<file path="config.mk">
export PLATFORM = asap7
export DESIGN_NAME = color_scra_ctrl
export DESIGN_NICKNAME = d
export VERILOG_FILES = /design/src/rtl/color_scra_pkg.sv /design/src/rtl/color_scra_ctrl_rise_detect.sv /design/src/rtl/color_scra_ctrl.sv
export SDC_FILE = /design/constraint.sdc
export NUM_CORES = 1
export LEC_CHECK = 0
export ABC_AREA = 1
export ABC_CLOCK_PERIOD_IN_PS = 396
export BUFFER_PORTS_ARGS = -buffer_cell BUFx2_ASAP7_75t_R
export CORE_MARGIN = 2
export CORE_UTILIZATION = 37
export CORNER = WC
export CTS_BUF_LIST = BUFx4_ASAP7_75t_R
export DETAILED_ROUTE_END_ITERATION = 8
export PLACE_DENSITY = 0.6
export SLEW_MARGIN = 20
export SYNTH_ARGS = -nofsm -noshare
export SYNTH_HDL_FRONTEND = slang
export SYNTH_SLANG_ARGS = --single-unit
</file>
<file path="constraint.sdc">
# times in ps, capacitances in fF
create_clock -name clk -period 396 [get_ports clk]
set_clock_uncertainty 20 [all_clocks]
set_input_delay 39.6 -clock clk [delete_from_list [all_inputs] [get_ports clk]]
set_output_delay 39.6 -clock clk [all_outputs]
set_load 5 [all_outputs]
</file>
<file path="src/rtl/color_scra_pkg.sv">
// Shared types and constants for the colour-scramble select sequencer.
package color_scra_pkg;

    typedef enum logic [1:0] {
        CUR_R = 2'd0,
        CUR_G = 2'd1,
        CUR_B = 2'd2
    } cursor_t;

    typedef logic [1:0] chsel_t;

    localparam chsel_t SEL_ZERO = 2'd3;
    localparam int     NUM_PERM = 6;

    // The six RGB permutations, listed as {R, G, B} selects.
    localparam chsel_t PERM [6][3] = '{
        '{2'd0, 2'd1, 2'd2},
        '{2'd0, 2'd2, 2'd1},
        '{2'd1, 2'd0, 2'd2},
        '{2'd1, 2'd2, 2'd0},
        '{2'd2, 2'd0, 2'd1},
        '{2'd2, 2'd1, 2'd0}
    };

    // Successor of a permutation index, wrapping 5 -> 0.
    function automatic logic [2:0] perm_next(input logic [2:0] idx);
        return (idx >= 3'(NUM_PERM - 1)) ? 3'd0 : idx + 3'd1;
    endfunction

    // Table lookup guarded against the unused index codes 6 and 7.
    function automatic chsel_t perm_lookup(input logic [2:0] idx, input logic [1:0] ch);
        if (idx >= 3'(NUM_PERM) || ch == 2'd3)
            return SEL_ZERO;
        return PERM[idx][ch];
    endfunction

endpackage

</file>
<file path="src/rtl/color_scra_ctrl_rise_detect.sv">
// Rising-edge detector for an already synchronised button level.
// The first clock after reset only primes the history register, so a
// button held down through reset does not register as a press.
module rise_detect (
    input  logic clk,
    input  logic reset,
    input  logic in,
    output logic rise
);

    logic btn_q;
    logic primed;

    // History register plus a one-shot flag marking the first post-reset cycle.
    always_ff @(posedge clk or posedge reset) begin
        if (reset) begin
            btn_q  <= 1'b0;
            primed <= 1'b0;
        end else begin
            btn_q  <= in;
            primed <= 1'b1;
        end
    end

    assign rise = in & ~btn_q & primed;

endmodule

</file>
<file path="src/rtl/color_scra_ctrl.sv">
// Select sequencer for the 24-bit colour-scramble datapath: manual button
// editing or timed permutation stepping into a pending register, which is
// committed to the datapath selects only on frame start.
module color_scra_ctrl
    import color_scra_pkg::*;
#(
    parameter int AUTO_PERIOD = 50_000_000
) (
    input  logic       clk,
    input  logic       reset,
    input  logic       btn_sel,
    input  logic       btn_inc,
    input  logic       auto_en,
    input  logic       frame_start,
    output logic [1:0] SWR,
    output logic [1:0] SWG,
    output logic [1:0] SWB,
    output logic [1:0] cursor,
    output logic       dirty
);

    localparam int             TW   = $clog2(AUTO_PERIOD);
    localparam logic [TW-1:0]  TMAX = TW'(AUTO_PERIOD - 1);

    logic          sel_rise;
    logic          inc_rise;
    cursor_t       cur_q;
    cursor_t       cur_d;
    chsel_t        pend   [3];
    chsel_t        pend_d [3];
    logic [2:0]    perm_idx;
    logic [2:0]    perm_d;
    logic [TW-1:0] timer;
    logic [TW-1:0] timer_d;
    logic          auto_q;
    logic          step;

    rise_detect u_sel_rise (
        .clk   (clk),
        .reset (reset),
        .in    (btn_sel),
        .rise  (sel_rise)
    );

    rise_detect u_inc_rise (
        .clk   (clk),
        .reset (reset),
        .in    (btn_inc),
        .rise  (inc_rise)
    );

    // Auto step fires only once the timer has run a full period inside auto mode.
    assign step = auto_en & auto_q & (timer == TMAX);

    // Cursor state register.
    always_ff @(posedge clk or posedge reset) begin
        if (reset)
            cur_q <= CUR_R;
        else
            cur_q <= cur_d;
    end

    // Cursor next state: R -> G -> B -> R on a select press, manual mode only.
    always_comb begin
        cur_d = cur_q;
        if (!auto_en && sel_rise) begin
            case (cur_q)
                CUR_R:   cur_d = CUR_G;
                CUR_G:   cur_d = CUR_B;
                default: cur_d = CUR_R;
            endcase
        end
    end

    // Timer and permutation index: restart on auto entry, hold when manual.
    always_comb begin
        timer_d = timer;
        perm_d  = perm_idx;
        if (auto_en) begin
            if (!auto_q) begin
                timer_d = '0;
            end else if (step) begin
                timer_d = '0;
                perm_d  = perm_next(perm_idx);
            end else begin
                timer_d = timer + TW'(1);
            end
        end
    end

    // Pending selects: load the next permutation on an auto step, otherwise
    // bump the channel under the cursor on an increment press (wraps 3 -> 0).
    always_comb begin
        pend_d = pend;
        if (step) begin
            pend_d[0] = perm_lookup(perm_next(perm_idx), 2'd0);
            pend_d[1] = perm_lookup(perm_next(perm_idx), 2'd1);
            pend_d[2] = perm_lookup(perm_next(perm_idx), 2'd2);
        end else if (!auto_en && inc_rise) begin
            case (cur_q)
                CUR_R:   pend_d[0] = pend[0] + 2'd1;
                CUR_G:   pend_d[1] = pend[1] + 2'd1;
                default: pend_d[2] = pend[2] + 2'd1;
            endcase
        end
    end

    // Sequencer state registers.
    always_ff @(posedge clk or posedge reset) begin
        if (reset) begin
            pend[0]  <= 2'd0;
            pend[1]  <= 2'd1;
            pend[2]  <= 2'd2;
            perm_idx <= 3'd0;
            timer    <= '0;
            auto_q   <= 1'b0;
        end else begin
            pend     <= pend_d;
            perm_idx <= perm_d;
            timer    <= timer_d;
            auto_q   <= auto_en;
        end
    end

    // Commit registers: take the pre-update pending value on frame start only.
    always_ff @(posedge clk or posedge reset) begin
        if (reset) begin
            SWR <= 2'd0;
            SWG <= 2'd1;
            SWB <= 2'd2;
        end else if (frame_start) begin
            SWR <= pend[0];
            SWG <= pend[1];
            SWB <= pend[2];
        end
    end

    assign cursor = cur_q;
    assign dirty  = (pend[0] != SWR) || (pend[1] != SWG) || (pend[2] != SWB);

endmodule

</file>
; ---- After elaboration in Yosys (flattened, before gate mapping)
; Memories as Yosys holds them, arrays and structs flattened.
; Cells that the tools add are included.
[totals]
register_bits = 47
rom_bits = 48
inputBits = 6
elab_cells = 68
memories = 1
[classes]
add_sub_neg = 5
order_cmp = 3
n_eq_ne = 6
muxes = 17
bitwise = 9
n_reduce_logical = 14
[memory_table]
columns = name, depth, width, read_ports, rd_clocked_by_memory_dff, wr, line
row1 = (no name shown), 8, 6, 1, 0, 0, color_scra_pkg.sv:34  ; return PERM[idx][ch];
[ops]
columns = operator, count
row1 = 26-bit 2-to-1 mux, 2
row2 = "26-bit by 1-bit adder with 26-bit output, second input constant", 1
row3 = "26-bit equality test, second input constant", 1
row4 = 6-bit 2-to-1 mux, 4
row5 = 2-bit 2-to-1 mux, 7
row6 = "2-bit by 1-bit adder with 2-bit output, second input constant", 3
row7 = 1-bit bitwise AND, 6
row8 = "3-bit >= comparator, second input constant", 2
row9 = 2-bit != test, 3
row10 = 2-bit AND reduction, 3
row11 = 2-bit nonzero test, 3
row12 = "4-bit >= comparator, second input constant", 1
row13 = 3-bit inverter with 4-bit output, 1
row14 = 2-bit case mux with 2 select lines, 1
row15 = "3-bit by 1-bit adder with 3-bit output, second input constant", 1
row16 = 3-bit 2-to-1 mux, 1
row17 = 3-bit AND reduction, 1
row18 = "2-bit by 1-bit equality test with 1-bit output, second input constant", 1
row19 = 1-bit logical AND, 2
row20 = 2-bit logical NOT, 1
row21 = 1-bit logical OR, 2
row22 = 1-bit 2-to-1 mux, 2
row23 = "2-bit by 1-bit != test with 1-bit output, second input constant", 1
row24 = 1-bit inverter, 2
row25 = 2 further kinds, 2

; ---- Longest topological paths before layout
; Gate-level depths: netlist of run 1.
[logic_depth]
depth_word = 8
depth_mapped = 9

; ---- Cells and area by module
; Synthesis of run 1 repeated with hierarchy kept, for this count alone.
[unflattened]
cells_unflattened = 385
area_unflattened_um2 = 49.864
[modules_own_cells]
columns = module, instances, cells_each, area_each_um2, seq_area_each_um2
row1 = color_scra_ctrl, 1, 373, 47.589, 16.680
row2 = rise_detect, 2, 6, 1.137, 0.758

; ---- Worst setup path before layout of run 1
; Ideal clock, no wire load.
[synth_timing]
path_kind = register to register
from = reg timer[0]
to = reg timer[7]
setup_ps = 35.5
t_arrival_ps = 399.9
t_required_ps = 340.5
slack_ps = -59.4
stages_incl_launch_ff = 8
path_buffers = 0
synth_period_minus_slack_ps = 455.4
cell_sequence = DFFASRHQNx1 NOR2x2 NAND2x2 NOR2x2 NAND2x2 NOR2x2 NOR2x2 AND3x2
[synth_via]
elab_chain_cells = 4
elab_cells_between_ends = 5
classes_between = add/sub (1) / eq/ne (1) / mux (2) / bitwise (1)
[synth_rtl]
columns = item, line
row1 = start: declaration, color_scra_ctrl.sv:33  ; logic [TW-1:0] timer;
row2 = start signal: assignment, color_scra_ctrl.sv:120  ; timer <= timer_d;
row3 = branches (longest 2 deep; another with 26-bit by 1-bit adder with 26-bit output), --
row4 = 26-bit 2-to-1 mux (*), color_scra_ctrl.sv:82  ; end else if (step) begin
row5 = 26-bit 2-to-1 mux (*), color_scra_ctrl.sv:80  ; if (!auto_q) begin
; Mark *: on every way between the ends.
; A chain may end at the register's enable or synchronous reset.

; ---- Final worst setup path of run 1
[layout_timing]
from = reg SWR[1]
to = out dirty
[layout_via]
elab_chain_cells = 3
[layout_rtl]
columns = item, line
row1 = start: declaration, color_scra_ctrl.sv:15  ; output logic [1:0] SWR,
row2 = start signal: assignment, color_scra_ctrl.sv:132  ; SWR <= pend[0];
row3 = 2-bit != test, color_scra_ctrl.sv:139  ; assign dirty = (pend[0] != SWR) || (pend[1] != SWG) || (pend[2] != SWB);
row4 = 1-bit logical OR (2 in a row), color_scra_ctrl.sv:139
row5 = end: declaration, color_scra_ctrl.sv:19  ; output logic dirty
; No other way between the ends.

==> flow_metrics.py, run 1 <==
metrics = {
    "critical_path": {
        "crit_type": "register to primary output",
        "crit_chain": "INVx1 > AO22x1 > OR5x1 > BUFx3",
        "r2r-end": "timer[15]",
        "cp_max_fo": 3,
        "slowest_stage": "DFFASRHQNx1",
        "crit_arrival_ps": 361,
        "reg2reg_depth": 9,
        "critPathLaunchType": "register",
        "crit_family": "flip-flops",
        "worstPathRequired_ps": 336,
        "cp-end-kind": "primary output",
        "path_buf_inv": 2,
        "reg2reg_from": "timer[16]",
        "rrSetupSlack_ps": -24,
        "crit_path_max_incr_delay_ps": 104,
    },
    "route": {
        "wl_m4_um": 52,
        "highest_layer": "M5",
        "route.m3.wl_um": 507,
        "drtIter0Drc": 59,
        "drc": 0,
        "num_vias": 3581,
        "drt-wirelength-per-cell_um": 1.579,
        "firstDrtPassIters": 2,
        "wl_m2_um": 404,
        "wirelength_um": 979,
        "drtAntennaViolNets": 0,
        "via_per_inst": 5.776,
    },
    "power_and_ir_drop": {
        "power.internal_uw": 185.6,
        "p_total_uw": 307.2,
        "power_density_nw_per_um2": 4885,
        "combPwrFrac": 0.427,
        "vdd_ir_drop_max_mv": 1.561,
        "swShare": 0.3935,
        "netSwitchingPower_uw": 120.9,
        "clockPowerShare": 0.195,
        "p_leak_nw": 706.6,
        "p_seq_frac": 0.377,
    },
    "yosys": {
        "synth_warnings": 1,
        "syn_area_per_cell_sq_um": 0.1300,
        "yosys-top-cells-count": "NOR2x1, INVx1, NAND2x1",
        "ys_seq_elements": 47,
        "ys_seq_area_frac": 0.3673,
        "yosysTopAreaCellShare": 0.3673,
        "synth_ff_type": "DFFASRHQNx1",
        "synthCells": 373,
        "synthTopCellsByArea": "DFFASRHQNx1, NOR2x1, NAND2x1",
        "synth_area_sq_um": 48.51,
        "yosys.area.top_type": "DFFASRHQNx1",
        "yosysMostFrequentCell": "NOR2x1",
        "synthDistinctLibCells": 34,
        "postSynth.asyncResetShare": 1.000,
    },
    "clock_network": {
        "cts_buffers": 5,
        "cts_tree": "done",
        "path_clk_slew_ps": 44,
        "numClockSinks": 47,
        "root_buffer": "BUFx4",
        "ctsLongestPathBuffers": 2,
        "clock_latency_ps": 88,
        "htreeDepth": 2,
    },
    "grt": {
        "first_global_vias": 3431,
        "grt_max_degree": 22,
        "grt_overflow": 0,
        "grt_pass1_wl_mm": 1.626,
        "grt_usage": 0.05187,
    },
    "status": {
        "violations": "negative setup slack",
        "status": "finished, violations left",
    },
    "run": {
        "cap_violations": 0,
    },
    "min_path": {
        "worstHoldEndpoint": "u_sel_rise.btn_q",
        "whs_path_depth": 4,
        "holdCritPathClass": "input pin to register",
        "min_from": "btn_sel",
    },
    "sta": {
        "setup_viol": 28,
        "fin_crit_sh": 1.062,
        "min_period_ps": 420.7,
        "timing.final.ws_setup_ps": -24.69,
        "maxSlewViolCount": 0,
        "tightest_slew_ps": 153.3,
        "fmaxAchievable_ghz": 2.377,
        "whs_ps": 5.605,
        "rsz0062_at_grt": "true",
        "hold_viol": 0,
        "slew_headroom": 0.5210,
    },
    "floorplan": {
        "start_util": 0.3846,
        "row_count": 41,
        "pin_count": 15,
        "die_area_sq_um": 238.7,
        "coreArea_sq_um": 126.1,
        "chipWidth_um": 15.45,
        "die-height_um": 15.45,
    },
    "place": {
        "place_congestion": 0.5406,
        "hpwl_um": 783.1,
        "pre_cts_ws_ps": -21.28,
        "place_area_sq_um": 59.02,
        "io_buffers": 14,
    },
    "finish": {
        "diodes": 0,
        "multi_input_area_sq_um": 27.98,
        "final_util": 0.4986,
        "drive_above_1_share": 0.3606,
        "design_area_sq_um": 62.88,
        "nets": 543,
        "syn2layout_area_growth_pct": 29.64,
        "num-fill-cells": 707,
        "regArea_sq_um": 17.82,
    },
}
## stage by stage
stage          cells  setup TNS, ps
6_report         620         -410.8
5_1_grt          620         -872.8
4_1_cts          614         -379.1
3_5_place_dp     579         -314.7
3_3_place_gp     579         -256.0
2_1_floorplan    420         -688.8
## layout by cell type (no fill, tap or decap), drive strengths merged, types with 3 or more instances in the layout
master     instances
NAND3             10
AND2              24
AOI21             11
OA21               4
TIEHI             48
NOR3              11
NAND2             56
NOR2              65
XNOR2              5
OAI21             16
INV               57
AND3              21
AO22               3
DFFASRHQN         47
BUF              122
OR3                5
AO21              21
## per-layer routing
layer / track usage / up-vias
M1: - / 1462
M4: 0.01398 / 16
M5: 0.01108 / 0
M6: 0 / 0
M2: 0.1155 / 1999
M3: 0.1098 / 104
M7: 0 / -
## worst register-to-register path: cells and delay by family (launching register included)
family	cells	stage delay [ps]
AO/OA/AOI/OAI	1	43
flip-flops	1	106
AND/OR/NAND/NOR	7	195
buffers and inverters	1	30
## flip-flops by register name, summed over array words and instances (netlist names)
name               flops
SWB                    2
auto_q                 1
pend                   6
perm_idx               3
SWG                    2
u_sel_rise.btn_q       1
SWR                    2
u_inc_rise.primed      1
timer                 26
cursor                 2
u_inc_rise.btn_q       1
## layout make-up
| class | instances | area share |
|---|---|---|
| multi-input combinational | 264 | 0.4449 |
| clock inverter | 3 | 0.003710 |
| timing repair buffer | 117 | 0.1477 |
| tie | 48 | 0.03339 |
| sequential | 47 | 0.2833 |
| clock buffer | 5 | 0.008115 |
| tap | 82 | 0.03802 |
| inverter | 54 | 0.04081 |
## power by group through the flow
| stage | sequential (mW) | combinational [mW] | clock, mW |
|---|---|---|---|
| final | 0.116 | 0.131 | 0.0600 |
| after global routing | 0.118 | 0.140 | 0.0652 |
| after CTS | 0.116 | 0.131 | 0.0611 |
| after detailed placement | 0.121 | 0.114 | 0 |
| after global placement | 0.121 | 0.113 | 0 |
| after floorplan | 0.121 | 0.0888 | 0 |
## worst max-delay path by stage
| stage | startpoint | to | slack [ps] | depth (start not counted) |
|---|---|---|---|---|
| 2_1_floorplan | timer[3] | timer[7] | -53 | 7 |
| 3_3_place_gp | timer[16] | pend[3] | -19 | 9 |
| 3_5_place_dp | timer[2] | pend[5] | -21 | 8 |
| 4_1_cts | SWR[1] | dirty | -27 | 4 |
| 5_1_grt | pend[5] | dirty | -44 | 4 |
| 6_report | SWR[1] | dirty | -25 | 4 |
## logic make-up (layout without fill, tap and decap cells)
family | after synthesis | in the layout | synth area share
other cells | 1 | 48 | 0.0009017
simple gates | 197 | 197 | 0.4133
compound gates | 60 | 60 | 0.1326
flops | 47 | 47 | 0.3673
xor+xnor | 7 | 7 | 0.02314
buf+inv | 61 | 179 | 0.06282
## repair_timing
action	CTS	global route
pin swaps	20	15
resized for setup	16	7
cloned	0	0
setup buffers	16	6
endpoints found under the hold margin	30	0
hold buffers	11	0
setup endpoints to repair	27	30
No activity file was read; power rests on OpenSTA's default activity.
==> inputs of run 2 (changes only) <==
--- a/config.mk
+++ b/config.mk
@@ -8,12 +8,13 @@
 export ABC_AREA = 1
 export ABC_CLOCK_PERIOD_IN_PS = 396
 export BUFFER_PORTS_ARGS = -buffer_cell BUFx2_ASAP7_75t_R
-export CORE_MARGIN = 2
+export CELL_PAD_IN_SITES_DETAIL_PLACEMENT = 1
+export CELL_PAD_IN_SITES_GLOBAL_PLACEMENT = 1
 export CORE_UTILIZATION = 37
 export CORNER = WC
 export CTS_BUF_LIST = BUFx4_ASAP7_75t_R
 export DETAILED_ROUTE_END_ITERATION = 8
-export PLACE_DENSITY = 0.6
+export PLACE_DENSITY = 0.7
 export SLEW_MARGIN = 20
 export SYNTH_ARGS = -nofsm -noshare
 export SYNTH_HDL_FRONTEND = slang
==> flow_metrics.py, run 2 (same netlist as run 1, synthesis figures left out) <==
metrics = {
    "finish": {
        "design_area_sq_um": 66.46,
        "layout_common_cells": "BUFx2, TIEHIx1, DFFASRHQNx1, NOR2x1",
        "final_util": 0.5143,
        "largestRegisters": "timer: 26 flops, pend: 6 flops, perm_idx: 3 flops",
        "syn2layout_area_growth_pct": 37.00,
        "diodes": 0,
        "drive_above_1_share": 0.4215,
        "largest_reg_flops": 26,
        "num-fill-cells": 909,
        "nets": 553,
        "final_common_cell": "BUFx2",
        "regMostFlops": "timer",
    },
    "route": {
        "wirelength_mm": 1.134,
        "drt-wirelength-per-cell_um": 1.794,
        "drtAntennaViolNets": 0,
        "drtIter0Drc": 65,
        "via_per_inst": 5.864,
        "drc": 0,
        "num_vias": 3706,
        "firstDrtPassIters": 3,
    },
    "sta": {
        "setup_viol": 26,
        "tightest_slew_ps": 211.8,
        "hold_viol": 0,
        "slew_headroom": 0.3381,
        "fmaxAchievable_ghz": 2.343,
        "min_period_ps": 426.8,
        "tns_ps": -349.1,
        "timing.final.ws_setup_ps": -30.80,
        "maxSlewViolCount": 0,
        "rsz0062_at_grt": "true",
        "fin_crit_sh": 1.078,
    },
    "floorplan": {
        "coreArea_sq_um": 129.2,
        "die-height_um": 13.45,
        "pin_count": 15,
        "chipWidth_um": 13.45,
        "start_util": 0.3754,
        "row_count": 42,
        "die_area_sq_um": 180.9,
    },
    "critical_path": {
        "cp_max_fo": 3,
        "cp-end-kind": "primary output",
        "crit_type": "register to primary output",
        "crit_arrival_ps": 367,
        "critPathLaunchType": "register",
        "worstPathRequired_ps": 336,
    },
    "power_and_ir_drop": {
        "p_leak_nw": 791.0,
        "p_total_uw": 316.5,
        "power_density_nw_per_um2": 4763,
        "vdd_ir_drop_max_mv": 2.159,
    },
    "clock_network": {
        "cts_buffers": 5,
        "ctsLongestPathBuffers": 2,
        "root_buffer": "BUFx4",
        "clock_latency_ps": 86,
        "cts_tree": "done",
        "path_clk_slew_ps": 45,
        "htreeDepth": 2,
        "numClockSinks": 47,
    },
    "place": {
        "hpwl_um": 859.9,
        "pre_cts_ws_ps": -24.60,
        "place_congestion": 0.5522,
        "io_buffers": 14,
        "place_area_sq_um": 59.31,
    },
    "min_path": {
        "holdCritPathClass": "input pin to async pin",
    },
    "status": {
        "status": "finished, violations left",
        "violations": "negative setup slack",
    },
    "grt": {
        "first_global_vias": 3651,
        "grt_pass1_wl_mm": 1.785,
        "grt_overflow": 0,
        "grt_usage": 0.07820,
        "grt_max_degree": 29,
    },
    "run": {
        "cap_violations": 0,
    },
}
==> run 2: changes by cell type in the layout (fill, tap and decap cells not counted), sizes merged <==
cell | previous run | this run
BUF | 122 | 133
INV | 57 | 56
==> run 2: repair_timing <==
item,4_1_cts,5_1_grt
pin swaps,35,37
gates cloned,0,0
endpoints found under the setup margin,27,30
setup buffers,19,13
hold buffers,9,1
endpoints found under the hold margin,32,1
resized for setup,43,24
==> run 2: per-layer routing <==
| layer | track usage | vias to the layer above | wire length (um) |
|---|---|---|---|
| M3 | 0.1679 | 91 | 604 |
| M6 | 0 | 0 | 0 |
| M5 | 0.01740 | 0 | 22 |
| M1 | - | 1479 | - |
| M2 | 0.1802 | 2119 | 466 |
| M7 | 0 | - | 0 |
| M4 | 0.01220 | 17 | 40 |
==> run 2: final timing paths <==
kind	start	end	slack (ps)	depth (start not counted)
worst max-delay path	pend[4]	dirty	-31	3
worst min-delay path	reset	cursor[0]	2	3
worst max register to register	timer[1]	timer[25]	-23	8
worst min register to register	perm_idx[1]	perm_idx[1]	73	1
max in group asynchronous	reset	timer[10]	221	4
min in group clk	btn_sel	u_sel_rise.btn_q	9	4
==> run 2: layout make-up <==
class	instances	area, sq um	share of cell area
Clock buffer	6	0.6124	0.009215
Clock inverter	2	0.2041	0.003072
Inverter	54	2.668	0.04015
Multi-Input combinational cell	264	29.77	0.4480
Sequential cell	47	17.82	0.2681
Tap cell	84	2.449	0.03686
Tie cell	48	2.100	0.03159
Timing Repair Buffer	127	10.83	0.1630
==> run 2: critical path, stage by stage (launching register included) <==
cell and delay [ps]:
DFFASRHQNx1 119, AO22x1 50, OR5x1 71, BUFx3 40
==> run 2: per-stage QoR <==
stage | hold WS [ps] | std cells
2_1_floorplan | 0.7433 | 420
5_1_grt | 3.128 | 632
4_1_cts | 0.1117 | 618
3_3_place_gp | 28.07 | 582
3_5_place_dp | 28.38 | 582
6_report | 2.482 | 632
==> run 2: report_power, final <==
group | leakage, nW | internal, mW | switching (mW)
logic | 678 | 0.0643 | 0.0708
clock network | 13.4 | 0.0241 | 0.0398
registers | 99.3 | 0.102 | 0.0142
==> inputs of run 3 (changes only) <==
--- a/config.mk
+++ b/config.mk
@@ -14,7 +14,7 @@
 export CORNER = WC
 export CTS_BUF_LIST = BUFx4_ASAP7_75t_R
 export DETAILED_ROUTE_END_ITERATION = 8
-export PLACE_DENSITY = 0.7
+export PLACE_DENSITY_LB_ADDON = 0.05
 export SLEW_MARGIN = 20
 export SYNTH_ARGS = -nofsm -noshare
 export SYNTH_HDL_FRONTEND = slang
==> flow_metrics.py, run 3 (same netlist as run 1, synthesis figures left out) <==
metrics = {
    "place": {
        "dp_cells": 588,
        "hpwl_um": 871.8,
        "place_congestion": 0.5556,
        "pre_cts_ws_ps": -35.36,
        "io_buffers": 14,
        "place_area_sq_um": 59.50,
    },
    "sta": {
        "slew_headroom": 0.5582,
        "setup_viol": 28,
        "tightest_slew_ps": 141.4,
        "fin_crit_sh": 1.094,
        "timing.final.ws_setup_ps": -37.27,
        "fmaxAchievable_ghz": 2.308,
        "maxSlewViolCount": 0,
        "min_period_ps": 433.3,
        "hold_viol": 0,
        "rsz0062_at_grt": "true",
    },
    "clock_network": {
        "cts_tree": "done",
        "cts_buffers": 5,
        "htreeDepth": 2,
        "ctsLongestPathBuffers": 2,
        "path_clk_slew_ps": 44,
        "root_buffer": "BUFx4",
        "clock_latency_ps": 88,
        "numClockSinks": 47,
    },
    "finish": {
        "drive_above_1_share": 0.3968,
        "final_common_cell": "BUFx2",
        "design_area_sq_um": 65.64,
        "num-fill-cells": 927,
        "syn2layout_area_growth_pct": 35.32,
        "final_cells": 641,
        "largest_reg_flops": 26,
        "regMostFlops": "timer",
        "largestRegisters": "timer: 26 flops, pend: 6 flops, perm_idx: 3 flops",
        "diodes": 0,
        "nets": 562,
        "layout_common_cells": "BUFx2, NOR2x1, TIEHIx1, DFFASRHQNx1, NAND2x1",
    },
    "critical_path": {
        "cp_max_fo": 2,
        "worstPathRequired_ps": 336,
        "critPathLaunchType": "register",
        "crit_type": "register to primary output",
        "cp-end-kind": "primary output",
        "crit_arrival_ps": 374,
    },
    "run": {
        "cap_violations": 0,
    },
    "floorplan": {
        "coreArea_sq_um": 129.2,
        "die_area_sq_um": 180.9,
        "start_util": 0.3754,
        "chipWidth_um": 13.45,
        "die-height_um": 13.45,
        "row_count": 42,
        "pin_count": 15,
    },
    "route": {
        "drtIter0Drc": 52,
        "firstDrtPassIters": 4,
        "wirelength_mm": 1.118,
        "num_vias": 3715,
        "drtAntennaViolNets": 0,
        "via_per_inst": 5.796,
        "drc": 0,
        "drt-wirelength-per-cell_um": 1.744,
    },
    "grt": {
        "first_global_vias": 3691,
        "grt_pass1_wl_mm": 1.818,
        "grt_overflow": 0,
        "grt_max_degree": 20,
        "grt_usage": 0.08058,
    },
    "status": {
        "violations": "negative setup slack",
        "status": "finished, violations left",
    },
    "min_path": {
        "holdCritPathClass": "input pin to async pin",
    },
    "power_and_ir_drop": {
        "p_leak_nw": 778.1,
        "power_density_nw_per_um2": 4672,
        "vdd_ir_drop_max_mv": 1.399,
    },
}
-- run 3: cell count changes in the layout (fill, tap and decap cells not counted), moves of 3 or more --
| cell | before | now |
|---|---|---|
| NAND2x1 | 42 | 47 |
| NAND2x2 | 14 | 9 |
| NOR2x1 | 43 | 49 |
| BUFx2 | 87 | 98 |
| INVx1 | 42 | 45 |
| NOR2x2 | 22 | 16 |
-- run 3: repair_timing --
action / 4_1_cts / 5_1_grt
hold endpoints to repair: 27 / 2
setup endpoints to repair: 30 / 30
resized for setup: 38 / 11
setup buffers: 24 / 7
hold buffers: 11 / 2
pin swaps: 26 / 14
gates cloned: 1 / 0
-- run 3: routing by layer --
| layer | vias to the layer above | routed length (um) | global-route usage |
|---|---|---|---|
| M1 | 1497 | - | - |
| M2 | 2105 | 499 | 0.1951 |
| M3 | 96 | 549 | 0.1619 |
| M4 | 17 | 50 | 0.01708 |
| M5 | 0 | 19 | 0.01763 |
| M6 | 0 | 0 | 0 |
| M7 | - | 0 | 0 |
-- run 3: power breakdown --
group | internal [mW] | switching [mW]
Combinational | 0.0614 | 0.0679
Clock | 0.0209 | 0.0395
Sequential | 0.102 | 0.0138
Total | 0.185 | 0.121
-- run 3: path summary, 6_finish.rpt --
check / start / endpoint / slack, ps / depth (start not counted)
worst max-delay path: pend[0] / dirty / -37 / 4
worst min-delay path: reset / u_inc_rise.btn_q / 7 / 4
worst max register to register: timer[0] / timer[25] / -28 / 8
worst min register to register: perm_idx[1] / perm_idx[1] / 75 / 1
max in group asynchronous: reset / timer[6] / 206 / 5
min in group clk: frame_start / SWB[0] / 13 / 3
-- run 3: metrics by stage --
stage	hold slack, ps	power, mW	setup TNS (ps)	utilization
6_report	6.779	0.3067	-427.4	0.5080
5_1_grt	6.325	0.3209	-894.2	0.5080
4_1_cts	1.227	0.3065	-443.6	0.4988
3_5_place_dp	28.35	0.2352	-491.5	0.4605
3_3_place_gp	28.18	0.2341	-411.9	0.4605
2_1_floorplan	0.7433	0.2099	-688.8	-
-- run 3: layout make-up --
class | count | area [sq um] | share of cell area
clock buffers | 5 | 0.5103 | 0.007774
repair buffers | 136 | 11.17 | 0.1701
inverters | 54 | 2.581 | 0.03932
clock inverters | 3 | 0.2479 | 0.003776
flip-flops and latches | 47 | 17.82 | 0.2714
well taps | 84 | 2.449 | 0.03732
tie cells | 48 | 2.100 | 0.03199
multi-input cells | 264 | 28.77 | 0.4382
-- run 3: critical path: stages (launching register included) --
cell,delay (ps)
DFFASRHQNx1,109
BUFx3,39
AO22x1,38
OR5x1,60
BUFx3,39
